**src/rtl/cpu_isa_pkg.sv**
```systemverilog
// ISA constants, instruction field positions, decode helper and FSM encodings
// shared by the operand issue stage and its testbench.
package cpu_isa_pkg;

  localparam int DW   = 16;
  localparam int NREG = 8;
  localparam int RW   = 3;

  localparam int RD_HI  = 13;
  localparam int RD_LO  = 11;
  localparam int RS1_HI = 10;
  localparam int RS1_LO = 8;
  localparam int RS2_HI = 7;
  localparam int RS2_LO = 5;

  typedef enum logic [0:0] {
    ST_ISSUE   = 1'b0,
    ST_WAIT_BR = 1'b1
  } state_e;

  typedef struct packed {
    logic legal;
    logic use1;
    logic use2;
    logic wen;
    logic br;
  } dec_t;

  // Priority decode: the first matching pattern wins, no match is illegal.
  function automatic dec_t decode(input logic [DW-1:0] ir);
    dec_t d;
    d = '0;
    casez (ir)
      16'b00000_??????_00000: begin d.legal = 1'b1; d.use1 = 1'b1; d.use2 = 1'b1; end
      16'b00_???_???_00000001: begin d.legal = 1'b1; d.use1 = 1'b1; d.wen = 1'b1; end
      16'b00_???_???_???_00010,
      16'b00_???_???_???_00011: begin
        d.legal = 1'b1; d.use1 = 1'b1; d.use2 = 1'b1; d.wen = 1'b1;
      end
      16'b01_???_000_????????: begin d.legal = 1'b1; d.wen = 1'b1; end
      16'b10_000_000_????????: begin d.legal = 1'b1; d.br = 1'b1; end
      16'b10001_???_????????,
      16'b10010_???_????????: begin d.legal = 1'b1; d.use1 = 1'b1; d.br = 1'b1; end
      16'b11_???_???_???_?????: begin
        d.legal = 1'b1; d.use1 = 1'b1; d.use2 = 1'b1; d.br = 1'b1;
      end
      default: d = '0;
    endcase
    return d;
  endfunction

endpackage

```
**src/rtl/operand_issue_if.sv**
```systemverilog
// Bundle of fetch, writeback, branch-completion and ALU-issue signals around
// the operand issue stage; slave is the stage, master is its environment.
interface operand_issue_if;
  import cpu_isa_pkg::*;

  logic          if_valid;
  logic          if_ready;
  logic [DW-1:0] if_ir;
  logic [DW-1:0] if_pc;
  logic          wb_en;
  logic [RW-1:0] wb_rd;
  logic [DW-1:0] wb_data;
  logic          br_done;
  logic          ex_ready;
  logic          load;
  logic [DW-1:0] ir;
  logic [DW-1:0] pc;
  logic [DW-1:0] sr1;
  logic [DW-1:0] sr2;
  logic [RW-1:0] ex_rd;
  logic          ex_wen;
  logic          illegal;

  modport slave (
    input  if_valid, if_ir, if_pc, wb_en, wb_rd, wb_data, br_done, ex_ready,
    output if_ready, load, ir, pc, sr1, sr2, ex_rd, ex_wen, illegal
  );

  modport master (
    output if_valid, if_ir, if_pc, wb_en, wb_rd, wb_data, br_done, ex_ready,
    input  if_ready, load, ir, pc, sr1, sr2, ex_rd, ex_wen, illegal
  );

endinterface

```
**src/rtl/regfile_8x16.sv**
```systemverilog
// 8x16 register file: two asynchronous read ports, one synchronous write port.
// A read of the register being written this cycle returns the write data.
module regfile_8x16
  import cpu_isa_pkg::*;
(
  input  logic          CLK,
  input  logic          RSTN,
  input  logic          i_we,
  input  logic [RW-1:0] i_wa,
  input  logic [DW-1:0] i_wd,
  input  logic [RW-1:0] i_ra1,
  input  logic [RW-1:0] i_ra2,
  output logic [DW-1:0] o_rd1,
  output logic [DW-1:0] o_rd2
);

  logic [DW-1:0] r_mem [NREG];

  always_ff @(posedge CLK or negedge RSTN) begin
    if (!RSTN) begin
      for (int i = 0; i < NREG; i++) r_mem[i] <= '0;
    end else if (i_we) begin
      r_mem[i_wa] <= i_wd;
    end
  end

  assign o_rd1 = (i_we && (i_wa == i_ra1)) ? i_wd : r_mem[i_ra1];
  assign o_rd2 = (i_we && (i_wa == i_ra2)) ? i_wd : r_mem[i_ra2];

endmodule

```
**src/rtl/operand_issue.sv**
```systemverilog
// Decode / register-read stage: RAW scoreboard, branch wait FSM and registered
// operand issue towards the ALU.
//
//   state      | meaning
//   -----------+-----------------------------------------------------
//   ST_ISSUE   | accepting instructions when downstream ready, no hazard
//   ST_WAIT_BR | branch issued, fetch blocked until br_done
module operand_issue
  import cpu_isa_pkg::*;
(
  input logic         CLK,
  input logic         RSTN,
  operand_issue_if.slave io
);

  state_e          r_state;
  state_e          w_state_nxt;
  dec_t            w_dec;
  logic [RW-1:0]   w_rs1;
  logic [RW-1:0]   w_rs2;
  logic [RW-1:0]   w_rd;
  logic [DW-1:0]   w_rd1;
  logic [DW-1:0]   w_rd2;
  logic [NREG-1:0] r_pend;
  logic [NREG-1:0] w_pend_nxt;
  logic            w_hz1;
  logic            w_hz2;
  logic            w_in_issue;
  logic            w_ready;
  logic            w_accept;
  logic            w_issue;

  logic            r_load;
  logic            r_illegal;
  logic            r_ex_wen;
  logic [RW-1:0]   r_ex_rd;
  logic [DW-1:0]   r_ir;
  logic [DW-1:0]   r_pc;
  logic [DW-1:0]   r_sr1;
  logic [DW-1:0]   r_sr2;

  assign w_dec = decode(io.if_ir);
  assign w_rs1 = io.if_ir[RS1_HI:RS1_LO];
  assign w_rs2 = io.if_ir[RS2_HI:RS2_LO];
  assign w_rd  = io.if_ir[RD_HI:RD_LO];

  regfile_8x16 u_rf (
    .CLK   (CLK),
    .RSTN  (RSTN),
    .i_we  (io.wb_en),
    .i_wa  (io.wb_rd),
    .i_wd  (io.wb_data),
    .i_ra1 (w_rs1),
    .i_ra2 (w_rs2),
    .o_rd1 (w_rd1),
    .o_rd2 (w_rd2)
  );

  // A pending source resolves in the same cycle its writeback arrives (bypass).
  assign w_hz1 = w_dec.use1 && r_pend[w_rs1] && !(io.wb_en && (io.wb_rd == w_rs1));
  assign w_hz2 = w_dec.use2 && r_pend[w_rs2] && !(io.wb_en && (io.wb_rd == w_rs2));

  assign w_ready  = w_in_issue && io.ex_ready && !(w_hz1 || w_hz2);
  assign w_accept = io.if_valid && w_ready;
  assign w_issue  = w_accept && w_dec.legal;

  always_ff @(posedge CLK or negedge RSTN) begin
    if (!RSTN) r_state <= ST_ISSUE;
    else       r_state <= w_state_nxt;
  end

  always_comb begin
    w_state_nxt = r_state;
    case (r_state)
      ST_ISSUE:   if (w_issue && w_dec.br) w_state_nxt = ST_WAIT_BR;
      ST_WAIT_BR: if (io.br_done)          w_state_nxt = ST_ISSUE;
      default:                             w_state_nxt = ST_ISSUE;
    endcase
  end

  always_comb begin
    w_in_issue = (r_state == ST_ISSUE);
  end

  // Set after clear so a same-cycle issue and writeback leaves the bit set.
  always_comb begin
    w_pend_nxt = r_pend;
    if (io.wb_en)             w_pend_nxt[io.wb_rd] = 1'b0;
    if (w_issue && w_dec.wen) w_pend_nxt[w_rd]     = 1'b1;
  end

  always_ff @(posedge CLK or negedge RSTN) begin
    if (!RSTN) r_pend <= '0;
    else       r_pend <= w_pend_nxt;
  end

  always_ff @(posedge CLK or negedge RSTN) begin
    if (!RSTN) begin
      r_load    <= 1'b0;
      r_illegal <= 1'b0;
      r_ex_wen  <= 1'b0;
      r_ex_rd   <= '0;
      r_ir      <= '0;
      r_pc      <= '0;
      r_sr1     <= '0;
      r_sr2     <= '0;
    end else begin
      r_load    <= w_issue;
      r_illegal <= w_accept && !w_dec.legal;
      if (w_issue) begin
        r_ir     <= io.if_ir;
        r_pc     <= io.if_pc;
        r_sr1    <= w_rd1;
        r_sr2    <= w_rd2;
        r_ex_rd  <= w_rd;
        r_ex_wen <= w_dec.wen;
      end
    end
  end

  assign io.if_ready = w_ready;
  assign io.load     = r_load;
  assign io.illegal  = r_illegal;
  assign io.ir       = r_ir;
  assign io.pc       = r_pc;
  assign io.sr1      = r_sr1;
  assign io.sr2      = r_sr2;
  assign io.ex_rd    = r_ex_rd;
  assign io.ex_wen   = r_ex_wen;

endmodule

```
**src/flat_wrapper.sv**
```systemverilog
// flat-port wrapper written by rule: the top's interface ports become plain ports
module operand_issue_flat import cpu_isa_pkg::*;
  (CLK, RSTN, io_if_valid, io_if_ir, io_if_pc, io_wb_en, io_wb_rd, io_wb_data, io_br_done, io_ex_ready, io_if_ready, io_load, io_ir, io_pc, io_sr1, io_sr2, io_ex_rd, io_ex_wen, io_illegal);
  operand_issue_if io_i ();
  input logic CLK;
  input logic RSTN;
  input wire logic [$bits(io_i.if_valid)-1:0] io_if_valid;
  input wire logic [$bits(io_i.if_ir)-1:0] io_if_ir;
  input wire logic [$bits(io_i.if_pc)-1:0] io_if_pc;
  input wire logic [$bits(io_i.wb_en)-1:0] io_wb_en;
  input wire logic [$bits(io_i.wb_rd)-1:0] io_wb_rd;
  input wire logic [$bits(io_i.wb_data)-1:0] io_wb_data;
  input wire logic [$bits(io_i.br_done)-1:0] io_br_done;
  input wire logic [$bits(io_i.ex_ready)-1:0] io_ex_ready;
  output wire logic [$bits(io_i.if_ready)-1:0] io_if_ready;
  output wire logic [$bits(io_i.load)-1:0] io_load;
  output wire logic [$bits(io_i.ir)-1:0] io_ir;
  output wire logic [$bits(io_i.pc)-1:0] io_pc;
  output wire logic [$bits(io_i.sr1)-1:0] io_sr1;
  output wire logic [$bits(io_i.sr2)-1:0] io_sr2;
  output wire logic [$bits(io_i.ex_rd)-1:0] io_ex_rd;
  output wire logic [$bits(io_i.ex_wen)-1:0] io_ex_wen;
  output wire logic [$bits(io_i.illegal)-1:0] io_illegal;
  assign io_i.if_valid = io_if_valid;
  assign io_i.if_ir = io_if_ir;
  assign io_i.if_pc = io_if_pc;
  assign io_i.wb_en = io_wb_en;
  assign io_i.wb_rd = io_wb_rd;
  assign io_i.wb_data = io_wb_data;
  assign io_i.br_done = io_br_done;
  assign io_i.ex_ready = io_ex_ready;
  assign io_if_ready = io_i.if_ready;
  assign io_load = io_i.load;
  assign io_ir = io_i.ir;
  assign io_pc = io_i.pc;
  assign io_sr1 = io_i.sr1;
  assign io_sr2 = io_i.sr2;
  assign io_ex_rd = io_i.ex_rd;
  assign io_ex_wen = io_i.ex_wen;
  assign io_illegal = io_i.illegal;
  operand_issue u_core (.CLK(CLK), .RSTN(RSTN), .io(io_i));
endmodule
```
**config.mk**
```make
export PLATFORM = asap7
export DESIGN_NAME = operand_issue_flat
export DESIGN_NICKNAME = d
export VERILOG_FILES = /design/src/rtl/cpu_isa_pkg.sv /design/src/rtl/operand_issue_if.sv /design/src/rtl/regfile_8x16.sv /design/src/rtl/operand_issue.sv /design/src/flat_wrapper.sv
export SDC_FILE = /design/constraint.sdc
export NUM_CORES = 1
export LEC_CHECK = 0
export BUFFER_PORTS_ARGS = -buffer_cell BUFx2_ASAP7_75t_R
export CAP_MARGIN = 40
export CORE_ASPECT_RATIO = 2
export CORE_MARGIN = 1
export CORE_UTILIZATION = 67
export CORNER = TC
export CTS_BUF_LIST = BUFx4_ASAP7_75t_R BUFx8_ASAP7_75t_R
export DETAILED_ROUTE_END_ITERATION = 7
export GPL_TIMING_DRIVEN = 0
export PLACE_DENSITY = 0.9
export SYNTH_ARGS = -nofsm -noshare
export SYNTH_HDL_FRONTEND = slang
export SYNTH_HIERARCHICAL = 1
export SYNTH_MINIMUM_KEEP_SIZE = 0
export SYNTH_SLANG_ARGS = --single-unit
```
**constraint.sdc**
```tcl
# times in ps, capacitances in fF
create_clock -name CLK -period 758 [get_ports CLK]
set_input_delay 75.8 -clock CLK [delete_from_list [all_inputs] [get_ports CLK]]
set_output_delay 75.8 -clock CLK [all_outputs]
set_load 2 [all_outputs]
```
==> summary.md, run 1 <==
| Metric | Value |
|---|---|
| Synth Warn # | `34` |
| Max-cap violations | `0` |
| Sw frac | `33.3%` |
| Clock skew | `6.00 ps` |
| Combinational share of power | `a little under two fifths` |
| Net Switching | `0.360 mW` |
| Worst setup SP type | `register` |
| Total CTS buffers | `21` |
| Global-route wire length before repair | `7620 microns` |
| CTS tree | `built` |
| Setup Crit Path Kind | `register to output pin` |
| Die extent in x | `roughly 14 microns` |
| Most frequent cells in the layout | `NAND2x1 (204), DFFASRHQNx1 (204), TIEHIx1 (204)` |
| Peak supply drop | `between 1500 and 2000 uV` |
| Hold_ws | `about 20 ps` |
| Worst hold-check path type | `input pin to async pin` |
| Rows | `87` |
| Worst reg2reg startpoint | `u_core/r_pend[7]` |
| Slowest-stage cell, CP | `DFFASRHQNx1` |
| Clk Latency, worst-skew pair | `82 ps` |
| Req. time, crit path | `682 ps` |
| Final Instance Area | `215 sq um` |
| Leak | `~150 nW` |
| Largest net degree at the start of global routing | `79` |
| Die footprint | `roughly 350 sq um` |
| Unrepaired setup endpoints after global routing | `false` |
| Worst slew margin | `48.7%` |
| Fin cells | `approximately 1,900` |
| Crit-path max cell delay | `roughly 70 ps` |
| CTS root buf | `BUFx8` |
| Worst-path maximum fanout | `10` |
| Die Span Y | `25.7 microns` |
| Initial DRC count | `around 530` |
| Via count | `~15,000` |
| Cell count of the worst reg-to-reg path | `8` |
| FF-to-FF End | `u_core/io.ir[5]` |
| Max-slew violation count | `0` |
| Total grt overflow | `0` |
| Synth Register Bits | `around 200` |
| Setup WS pre-CTS | `around 300 ps` |
| Routed wire length | `5260 microns` |
| Share of cells above drive strength 1 | `36.7%` |
| Critical Path, Cell by Cell | `NAND2x1, OA211x2, OA21x2, OA211x2, BUFx2, NOR3x1, BUFx3, BUFx2` |
| CTS max path bufs | `3` |
| Initial Util | `roughly 68%` |
| Final Setup Violations | `0` |
| Setup WS post-layout | `roughly 300 ps` |
| DRT antenna net count | `0` |
| DR DRC count | `0` |
| Syn_area_per_cell | `between 0.1 and 0.15 sq um` |
| Worst Path Arrival | `about 390 ps` |
| Worst setup EP type | `output pin` |
| GR Layer Usage M3 | `40.4%` |
| Nets@finish | `1,767` |
| Pin slew with the least headroom to its limit | `approximately 160 ps` |
| Post-CTS sizing | `0` |
| Post-DP Area | `210 sq um` |
| Hold Violations, Final | `0` |
| Grt M4 use | `under 10%` |
| Outcome | `finished, final reports clean` |
| Sequential share of power | `between 40% and 50%` |
| Flop2flop setup slack | `approximately 410 ps` |
| Final Cycle Share | `61.2%` |
| DR WL/cell | `about 2.8 microns` |
| Min cycle time layout | `464 ps` |
| Synth Cell Area | `roughly 190 sq um` |
| Power Density | `5010 nW/um^2` |
| GPL Wtd Cong | `~0.66` |
| Vias/cell | `approximately 8` |
| CORE AREA | `277 sq um` |
| Internal | `approximately 0.7 mW` |
| I/O Pins | `around 130` |
| # H-tree levels | `1` |
| Fmax | `between 2 and 2.5 GHz` |
| GR Util M2 | `approximately 31%` |
| Vias in the first global route | `roughly 13,000` |
| Diodes inserted | `0` |
| Gr usage total | `between 10% and 20%` |
| Distinct cells, synth | `36` |
| DRT Pass-1 Iters | `4` |
| Mapped Cells | `between 1,000 and 1,500` |
| Placed insts | `1,860` |
| Clk sinks | `roughly 200` |
| Clock power frac | `between 20 and 25%` |
| TNS Setup | `0 ps` |
| Port Buffers | `roughly 110` |
| GRT busiest layer | `M3` |
| Area grow syn2layout | `14.9%` |
| Dpl hpwl | `around 4000 microns` |
| Clock transition at path regs | `roughly 17 ps` |
| Sequential element share of the synthesized area | `between 40 and 50%` |
worst max-delay path: cells and delay by family (launching register included):
kind                   cells  cell delay, ps
AO/OA/AOI/OAI              3              95
AND/OR/NAND/NOR            2              42
buffers and inverters      3              94
flip-flops                 1              72
sequential cells by signal, summed over array words and instances (netlist names):
signal	cells
u_core/io.ex_rd	2
u_core/io.ex_wen	1
u_core/io.illegal	1
u_core/io.ir	14
u_core/io.load	1
u_core/io.pc	16
u_core/io.sr1	16
u_core/io.sr2	16
u_core/r_pend	8
u_core/r_state	1
u_core/u_rf/r_mem	128
what timing repair did:
action / in CTS / in global routing
hold buffers: 0 / 1
setup buffers: 0 / 0
hold endpoints to repair: 0 / 2
endpoints found under the setup margin: 0 / 0
logic make-up (layout without fill, tap and decap cells):
family                    after synthesis  count (layout)  synth area share (%)
buffers and inverters                 295             438                  10.0
other                                   2             204                0.0466
AOI/OAI and AO/OA                     382             382                  23.8
DFF                                   204             204                  41.2
xor gates and xnor gates               13              13                  1.13
and+or+nand+nor                       480             480                  23.8
routing by layer:
layer	routed length, microns	share of wire [%]	up-vias
M7	18	0.34	-
M6	0	0	4
M5	456	8.7	6
M4	595	11	230
M3	2890	55	1384
M2	1290	25	8188
M1	-	-	5138
power by group through the flow:
stage | clock network, mW | logic [mW] | registers (mW)
2_1_floorplan | 0 | 0.292 | 0.446
3_3_place_gp | 0 | 0.381 | 0.455
3_5_place_dp | 0 | 0.388 | 0.454
4_1_cts | 0.234 | 0.391 | 0.448
5_1_grt | 0.244 | 0.408 | 0.452
6_report | 0.235 | 0.396 | 0.449
Yosys cell counts, drive strengths merged:
cell type / instances / share of area, %
OR4: 74 / 4.0
AOI22: 1 / 0.078
AO21: 69 / 3.2
AND3: 4 / 0.19
NAND2: 204 / 9.5
NOR2: 71 / 3.3
AND4: 14 / 0.78
OA21: 132 / 7.2
OR5: 3 / 0.19
BUF: 133 / 6.2
INV: 162 / 3.8
XNOR2: 10 / 0.87
OA211: 136 / 8.5
AND2: 36 / 2.0
AOI211: 1 / 0.093
OR3: 67 / 3.1
OAI21: 1 / 0.062
AND5: 3 / 0.19
XOR2: 3 / 0.26
OA31: 2 / 0.23
NAND3: 2 / 0.31
AO31: 32 / 4.0
AO32: 8 / 0.50
OR2: 1 / 0.047
DFFASRHQN: 204 / 41
TIEHI: 2 / 0.047
NOR3: 1 / 0.086
worst max-delay path by stage:
stage                           from          end  slack (ps)  cells past startpoint
finish              u_core/r_pend[7]  io_if_ready         294                      8
global route        u_core/r_pend[7]  io_if_ready         287                      8
CTS                 u_core/r_pend[7]  io_if_ready         299                      8
detailed placement      io_if_ir[15]  io_if_ready         307                      9
global placement        io_if_ir[15]  io_if_ready         309                      9
floorplan                io_if_ir[3]  io_if_ready         381                      7
layout make-up:
cell class	instances	area, sq um
buffer	133	11.7
clock buffer	32	5.09
tie	204	8.92
multi-input combinational	875	91.3
tap	174	5.07
inverter	162	7.14
sequential	204	77.3
timing repair buffer	109	8.75
clock inverter	2	0.117
fill	1429	61.1
through the flow:
step           power (mW)  utilization (%)
2_1_floorplan       0.738                -
3_3_place_gp        0.836             75.6
3_5_place_dp        0.843             76.0
4_1_cts              1.07             77.9
5_1_grt              1.10             77.9
6_report             1.08             77.9
(Power assumes the default switching activity.)
==> run 2: changes to the inputs <==
--- a/config.mk
+++ b/config.mk
@@ -9,12 +9,12 @@
 export CAP_MARGIN = 40
 export CORE_ASPECT_RATIO = 2
 export CORE_MARGIN = 1
-export CORE_UTILIZATION = 67
+export CORE_UTILIZATION = 56
 export CORNER = TC
 export CTS_BUF_LIST = BUFx4_ASAP7_75t_R BUFx8_ASAP7_75t_R
 export DETAILED_ROUTE_END_ITERATION = 7
 export GPL_TIMING_DRIVEN = 0
-export PLACE_DENSITY = 0.9
+export PLACE_DENSITY = 0.8
 export SYNTH_ARGS = -nofsm -noshare
 export SYNTH_HDL_FRONTEND = slang
 export SYNTH_HIERARCHICAL = 1
==> constraint.sdc (replaced) <==
# times in ps, capacitances in fF
create_clock -name CLK -period 400 [get_ports CLK]
set_input_delay 40 -clock CLK [delete_from_list [all_inputs] [get_ports CLK]]
set_output_delay 40 -clock CLK [all_outputs]
set_load 2 [all_outputs]
==> summary.md, run 2 (synthesis results as in run 1) <==
| Metric | Value |
|---|---|
| Outcome | `finished, final reports clean` |
| Most frequent cells in the layout | `NAND2x1 (204), DFFASRHQNx1 (204), TIEHIx1 (204)` |
| Clk sinks | `204 (unchanged)` |
| Port Buffers | `106 (unchanged)` |
| DRT antenna net count | `0 (unchanged)` |
| CTS root buf | `BUFx8` |
| Die Span Y | `27.9 microns (+8.7%)` |
| Via count | `14,700 (-1.6%)` |
| HP Start | `io_wb_data[15]` |
| Storage cell area | `77.3 sq um (unchanged)` |
| # H-tree levels | `1 (unchanged)` |
| Hold Crit Depth | `2` |
| Fill cells | `1,757 (+23%)` |
| Share of cells above drive strength 1 | `37.7% (+0.96 points)` |
| Area occupied by multi-input gates | `91.4 sq um (+0.14%)` |
| DR WL/cell | `2.72 microns (-1.8%)` |
| Nets@finish | `1,795 (+1.6%)` |
| I/O Pins | `128 (unchanged)` |
| Total CTS buffers | `21 (unchanged)` |
| Worst Path Arrival | `348 ps (-39 ps)` |
| Worst setup EP type | `output pin` |
| CORE AREA | `331 sq um (+20%)` |
| Worst-path maximum fanout | `4 (-6)` |
| Cell count of the worst reg-to-reg path | `8 (unchanged)` |
| Worst reg2reg startpoint | `u_core/r_pend[7]` |
| Flop2flop setup slack | `53 ps (-358 ps)` |
| Dpl hpwl | `4180 microns (+3.3%)` |
| DR DRC count | `0 (unchanged)` |
| Power Density | `9200 nW/um^2 (+84%)` |
| Hold_ws | `4.28 ps (-15.2 ps)` |
| Final Setup Violations | `0 (unchanged)` |
| Die extent in x | `14.9 microns (+8.0%)` |
| Leak | `151 nW (+1.6%)` |
| Fmax | `approximately 2.6 GHz` |
| Clk Latency, worst-skew pair | `81 ps (about the same)` |
| Final Cycle Share | `between 90% and 100%` |
| Peak supply drop | `2590 uV (+60%)` |
| CTS tree | `built` |
| Rows | `95 (+9.2%)` |
| Diodes inserted | `0 (unchanged)` |
| Hold Violations, Final | `0 (unchanged)` |
| Req. time, crit path | `360 ps (-322 ps)` |
| Worst hold-check path type | `input pin to register` |
| Initial Util | `56.7% (-11 points)` |
| Hold Path Sink | `u_core/u_rf/r_mem[31]` |
| Clock skew | `4.51 ps (-1.48 ps)` |
| Global-route wire length before repair | `7700 microns (+1.1%)` |
| CTS max path bufs | `3 (unchanged)` |
| Vias/cell | `7.60 (-3.6%)` |
| Area grow syn2layout | `16.2%` |
| Max FFs per register | `128 (unchanged)` |
| Pin slew with the least headroom to its limit | `187 ps (+22.6 ps)` |
| DRT Pass-1 Iters | `4 (unchanged)` |
| Die footprint | `417 sq um (+17%)` |
| Largest net degree at the start of global routing | `69 (-13%)` |
| Max-cap violations | `0 (unchanged)` |
| Total grt overflow | `0 (unchanged)` |
| Clock transition at path regs | `17 ps (about the same)` |
| Fin cells | `1,936 (+2.2%)` |
| Routed wire length | `5270 microns (+0.29%)` |
| Gr usage total | `15.0% (-2.4 points)` |
| GPL Wtd Cong | `0.673 (+2.1%)` |
| Worst slew margin | `41.7% (-7.1 points)` |
| FF-to-FF End | `u_core/io.pc[9]` |
| Vias in the first global route | `13,500 (+1.9%)` |
| Unrepaired setup endpoints after global routing | `false` |
| Placed insts | `1,877 (+0.91%)` |
| Initial DRC count | `304 (-43%)` |
| Min cycle time layout | `between 300 and 400 ps` |
| Max-slew violation count | `0 (unchanged)` |
| Worst setup SP type | `register` |
| Setup Crit Path Kind | `register to output pin` |
| Biggest register | `u_core/u_rf/r_mem` |
## run 2: cell count changes in the layout (fill, tap and decap cells not counted), sizes merged
cell	delta
BUF	+23
INV	+2
## run 2: where the power goes
group / leakage (nW) / internal (mW) / switching [mW]
sequential: 37.1 / 0.743 / 0.104
combinational: 108 / 0.385 / 0.364
clock: 6.01 / 0.208 / 0.202
total: 151 / 1.34 / 0.670
## run 2: worst max-delay path, stage by stage, from the launching register on
cell and delay, ps:
DFFASRHQNx1 65, BUFx3 26, NAND2x1 9, OA211x2 39, NOR2x1 14, AOI211x1 25, BUFx6f 28, NOR3x2 16
BUFx6f 23, BUFx2 21
## run 2: worst max-delay path by stage
stage	startpoint	cells past startpoint	end
2_1_floorplan	io_if_ir[11]	10	u_core/io.ex_rd[0]
3_3_place_gp	RSTN	1	u_core/u_rf/r_mem[4]
3_5_place_dp	io_wb_rd[1]	9	io_if_ready
4_1_cts	u_core/r_pend[7]	9	io_if_ready
5_1_grt	u_core/r_pend[7]	9	io_if_ready
6_report	u_core/r_pend[7]	9	io_if_ready
## run 2: routing by layer
layer	vias to the layer above	GRT usage, %	wire, microns
M4	243	2.10	454
M7	-	0.935	38
M1	5190	-	-
M3	1189	36.0	2940
M6	12	0.0601	4
M5	11	7.86	416
M2	8072	25.8	1420
## run 2: layout make-up
| cell class | count | share of cell area [%] |
|---|---|---|
| Multi-Input combinational cell | 875 | 42.0 |
| Sequential cell | 204 | 35.5 |
| Buffer | 132 | 5.37 |
| Timing Repair Buffer | 138 | 5.15 |
| Tie cell | 204 | 4.10 |
| Inverter | 162 | 3.28 |
| Tap cell | 190 | 2.54 |
| Clock buffer | 27 | 1.97 |
| Clock inverter | 4 | 0.127 |
## run 2: timing repair
item	CTS	global route
hold buffers	20	1
pin swaps	0	1
hold endpoints to repair	148	1
setup buffers	3	5
gates resized for setup	2	1
setup endpoints to repair	1	1
## run 2: per-stage QoR
step | power, mW | cell area (sq um) | setup slack (ps) | utilization, % | TNS [ps]
after global routing | 2.06 | 218 | 3.93 | 65.8 | 0
after detailed placement | 1.59 | 211 | 24.8 | 63.7 | 0
after CTS | 2.00 | 217 | 0.348 | 65.6 | 0
after global placement | 1.58 | 210 | -11.0 | 63.3 | -443
after floorplan | 1.40 | 196 | 71.3 | - | 0
final | 2.01 | 218 | 11.6 | 65.8 | 0
==> run 3: changes to the inputs <==
--- a/config.mk
+++ b/config.mk
@@ -9,12 +9,11 @@
 export CAP_MARGIN = 40
 export CORE_ASPECT_RATIO = 2
 export CORE_MARGIN = 1
-export CORE_UTILIZATION = 56
+export CORE_UTILIZATION = 25
 export CORNER = TC
 export CTS_BUF_LIST = BUFx4_ASAP7_75t_R BUFx8_ASAP7_75t_R
 export DETAILED_ROUTE_END_ITERATION = 7
 export GPL_TIMING_DRIVEN = 0
-export PLACE_DENSITY = 0.8
 export SYNTH_ARGS = -nofsm -noshare
 export SYNTH_HDL_FRONTEND = slang
 export SYNTH_HIERARCHICAL = 1
==> summary.md, run 3 (synthesis results as in run 1) <==
| Metric | Value |
|---|---|
| Outcome | `finished, final reports clean` |
| Largest net degree at the start of global routing | `72 (+4.3%)` |
| Sw frac | `33.1% (-0.27 points)` |
| Share of cells above drive strength 1 | `38.5% (+0.78 points)` |
| Area grow syn2layout | `18.9%` |
| Final Setup Violations | `0 (unchanged)` |
| Peak supply drop | `2430 uV (-6.2%)` |
| Leading cell type in the layout, fill and taps excluded | `BUFx2` |
| Worst slew margin | `46.4% (+4.7 points)` |
| Max-cap violations | `0 (unchanged)` |
| Port Buffers | `106 (unchanged)` |
| Min cycle time layout | `384 ps (-4.26 ps)` |
| I/O Pins | `128 (unchanged)` |
| Final Cycle Share | `96.0% (-1.1 points)` |
| Via count | `14,700 (+0.20%)` |
| Power Density | `9420 nW/um^2 (+2.3%)` |
| Die footprint | `870 sq um (+110%)` |
| Initial Util | `25.1% (-32 points)` |
| Most frequent cells in the layout | `BUFx2 (218), NAND2x1 (204), DFFASRHQNx1 (204), TIEHIx1 (204), INVx1 (161)` |
| Rows | `143 (+51%)` |
| Worst setup EP type | `output pin` |
| Sequential share of power | `40.2% (-2.0 points)` |
| Fmax | `2.60 GHz (+1.1%)` |
| Die extent in x | `21.4 microns (+43%)` |
| Setup Crit Path Kind | `register to output pin` |
| CORE AREA | `746 sq um (+130%)` |
| Worst-path maximum fanout | `4 (unchanged)` |
| Die Span Y | `40.7 microns (+46%)` |
| Routed wire length | `6010 microns (+14%)` |
| Net Switching | `0.696 mW (+3.9%)` |
| Vias in the first global route | `13,600 (+0.47%)` |
| DR DRC count | `0 (unchanged)` |
| CTS max path bufs | `3 (unchanged)` |
| Worst setup SP type | `register` |
| Max-slew violation count | `0 (unchanged)` |
| Nets@finish | `1,810 (+0.84%)` |
| Clock power frac | `23.9% (+3.5 points)` |
| Gr usage total | `8.10% (-6.9 points)` |
| TNS Setup | `0 ps (unchanged)` |
| Vias/cell | `7.18 (-5.6%)` |
| Clock transition at path regs | `16 ps (about the same)` |
| # H-tree levels | `1 (unchanged)` |
| Fill cells | `3,357 (+91%)` |
| Req. time, crit path | `360 ps (about the same)` |
| Leak | `154 nW (+1.8%)` |
| Worst reg2reg startpoint | `u_core/r_pend[5]` |
| DR WL/cell | `2.93 microns (+7.5%)` |
| Pwr Total | `2.10 mW (+4.8%)` |
| Final Instance Area | `223 sq um (+2.4%)` |
| Combinational share of power | `35.8% (-1.5 points)` |
| Diodes inserted | `0 (unchanged)` |
| Cell count of the worst reg-to-reg path | `9 (+1)` |
| Worst Path Arrival | `344 ps (-4 ps)` |
| Max FFs per register | `128 (unchanged)` |
| Storage cell area | `77.3 sq um (unchanged)` |
| Clk sinks | `204 (unchanged)` |
| GPL Wtd Cong | `0.662 (-1.6%)` |
| Global-route wire length before repair | `8480 microns (+10%)` |
| Dpl hpwl | `4840 microns (+16%)` |
| Biggest register | `u_core/u_rf/r_mem` |
| Flop2flop setup slack | `39 ps (-14 ps)` |
| CTS tree | `built` |
| Internal | `1.40 mW (+5.2%)` |
| Unrepaired setup endpoints after global routing | `false` |
| FF-to-FF End | `u_core/io.pc[5]` |
| Hold Violations, Final | `0 (unchanged)` |
| Fin util | `29.9% (-36 points)` |
| DRT Pass-1 Iters | `4 (unchanged)` |
| Pin slew with the least headroom to its limit | `172 ps (-15.1 ps)` |
| Initial DRC count | `361 (+19%)` |
| Clk Latency, worst-skew pair | `84 ps (+3 ps)` |
| DRT antenna net count | `0 (unchanged)` |
| Clock skew | `5.76 ps (+1.24 ps)` |
| Total CTS buffers | `23 (+9.5%)` |
| Post-DP Area | `213 sq um (+1.2%)` |
| Area occupied by multi-input gates | `91.4 sq um (unchanged)` |
| Total grt overflow | `0 (unchanged)` |
| CTS root buf | `BUFx8` |
| Worst hold-check path type | `input pin to async pin` |
-- run 3: cell types whose count changed in the layout (fill, tap and decap cells not counted), moves of 2 or more --
cell / change
INVx3: +2
BUFx2: +15
BUFx3: -2
BUFx8: +10
BUFx4: -2
-- run 3: worst max-delay path by stage --
stage | start | end | slack (ps)
after floorplan | io_if_ir[11] | u_core/io.ex_rd[0] | 71
after global placement | RSTN | u_core/io.ir[9] | -28
after detailed placement | io_if_ir[15] | io_if_ready | 18
after CTS | u_core/r_pend[5] | io_if_ready | 3
after global routing | u_core/r_pend[7] | io_if_ready | 2
final | u_core/r_pend[5] | io_if_ready | 16
-- run 3: power by group through the flow --
stage               logic (mW)  clock network, mW  registers, mW
floorplan                0.554                  0          0.845
global placement         0.728                  0          0.860
detailed placement       0.738                  0          0.858
CTS                      0.750              0.507          0.846
global route             0.785              0.526          0.853
finish                   0.753              0.502          0.845
-- run 3: final cells by class --
cell class	count	share of cell area, %
buffer	132	5.25
clock buffer	34	2.54
clock inverter	6	0.216
inverter	162	3.20
multi-input combinational	875	41.0
sequential	204	34.7
tap	286	3.74
tie	204	4.00
timing repair buffer	151	5.38
-- run 3: routing by layer --
metal,up-vias,GRT usage [%],wire [microns]
M1,5226,-,-
M2,8333,12.1,1580
M3,954,21.2,3640
M4,221,1.03,368
M5,6,3.83,403
M6,6,0,1
M7,-,0.260,22
-- run 3: worst max-delay path, stage by stage, from the launching register on --
cell	delay, ps
DFFASRHQNx1	67
BUFx3	27
INVx1	8
OA211x2	31
NOR2x1	14
AOI211x1	26
BUFx6f	27
NOR3x2	14
BUFx6f	21
BUFx2	21
-- run 3: repair_timing --
action	CTS	global route
setup buffers	5	1
setup endpoints to repair	1	1
hold endpoints to repair	197	2
pin swaps	1	1
hold buffers	35	2
-- run 3: per-stage QoR --
stage / hold slack, ps / setup WS [ps] / std cells
2_1_floorplan: 18.8 / 71.3 / 1578
3_3_place_gp: 68.4 / -28.3 / 1970
3_5_place_dp: 52.7 / 18.5 / 1972
4_1_cts: 0.0119 / 2.65 / 2051
5_1_grt: 0.209 / 1.95 / 2054
6_report: 4.81 / 15.9 / 2054
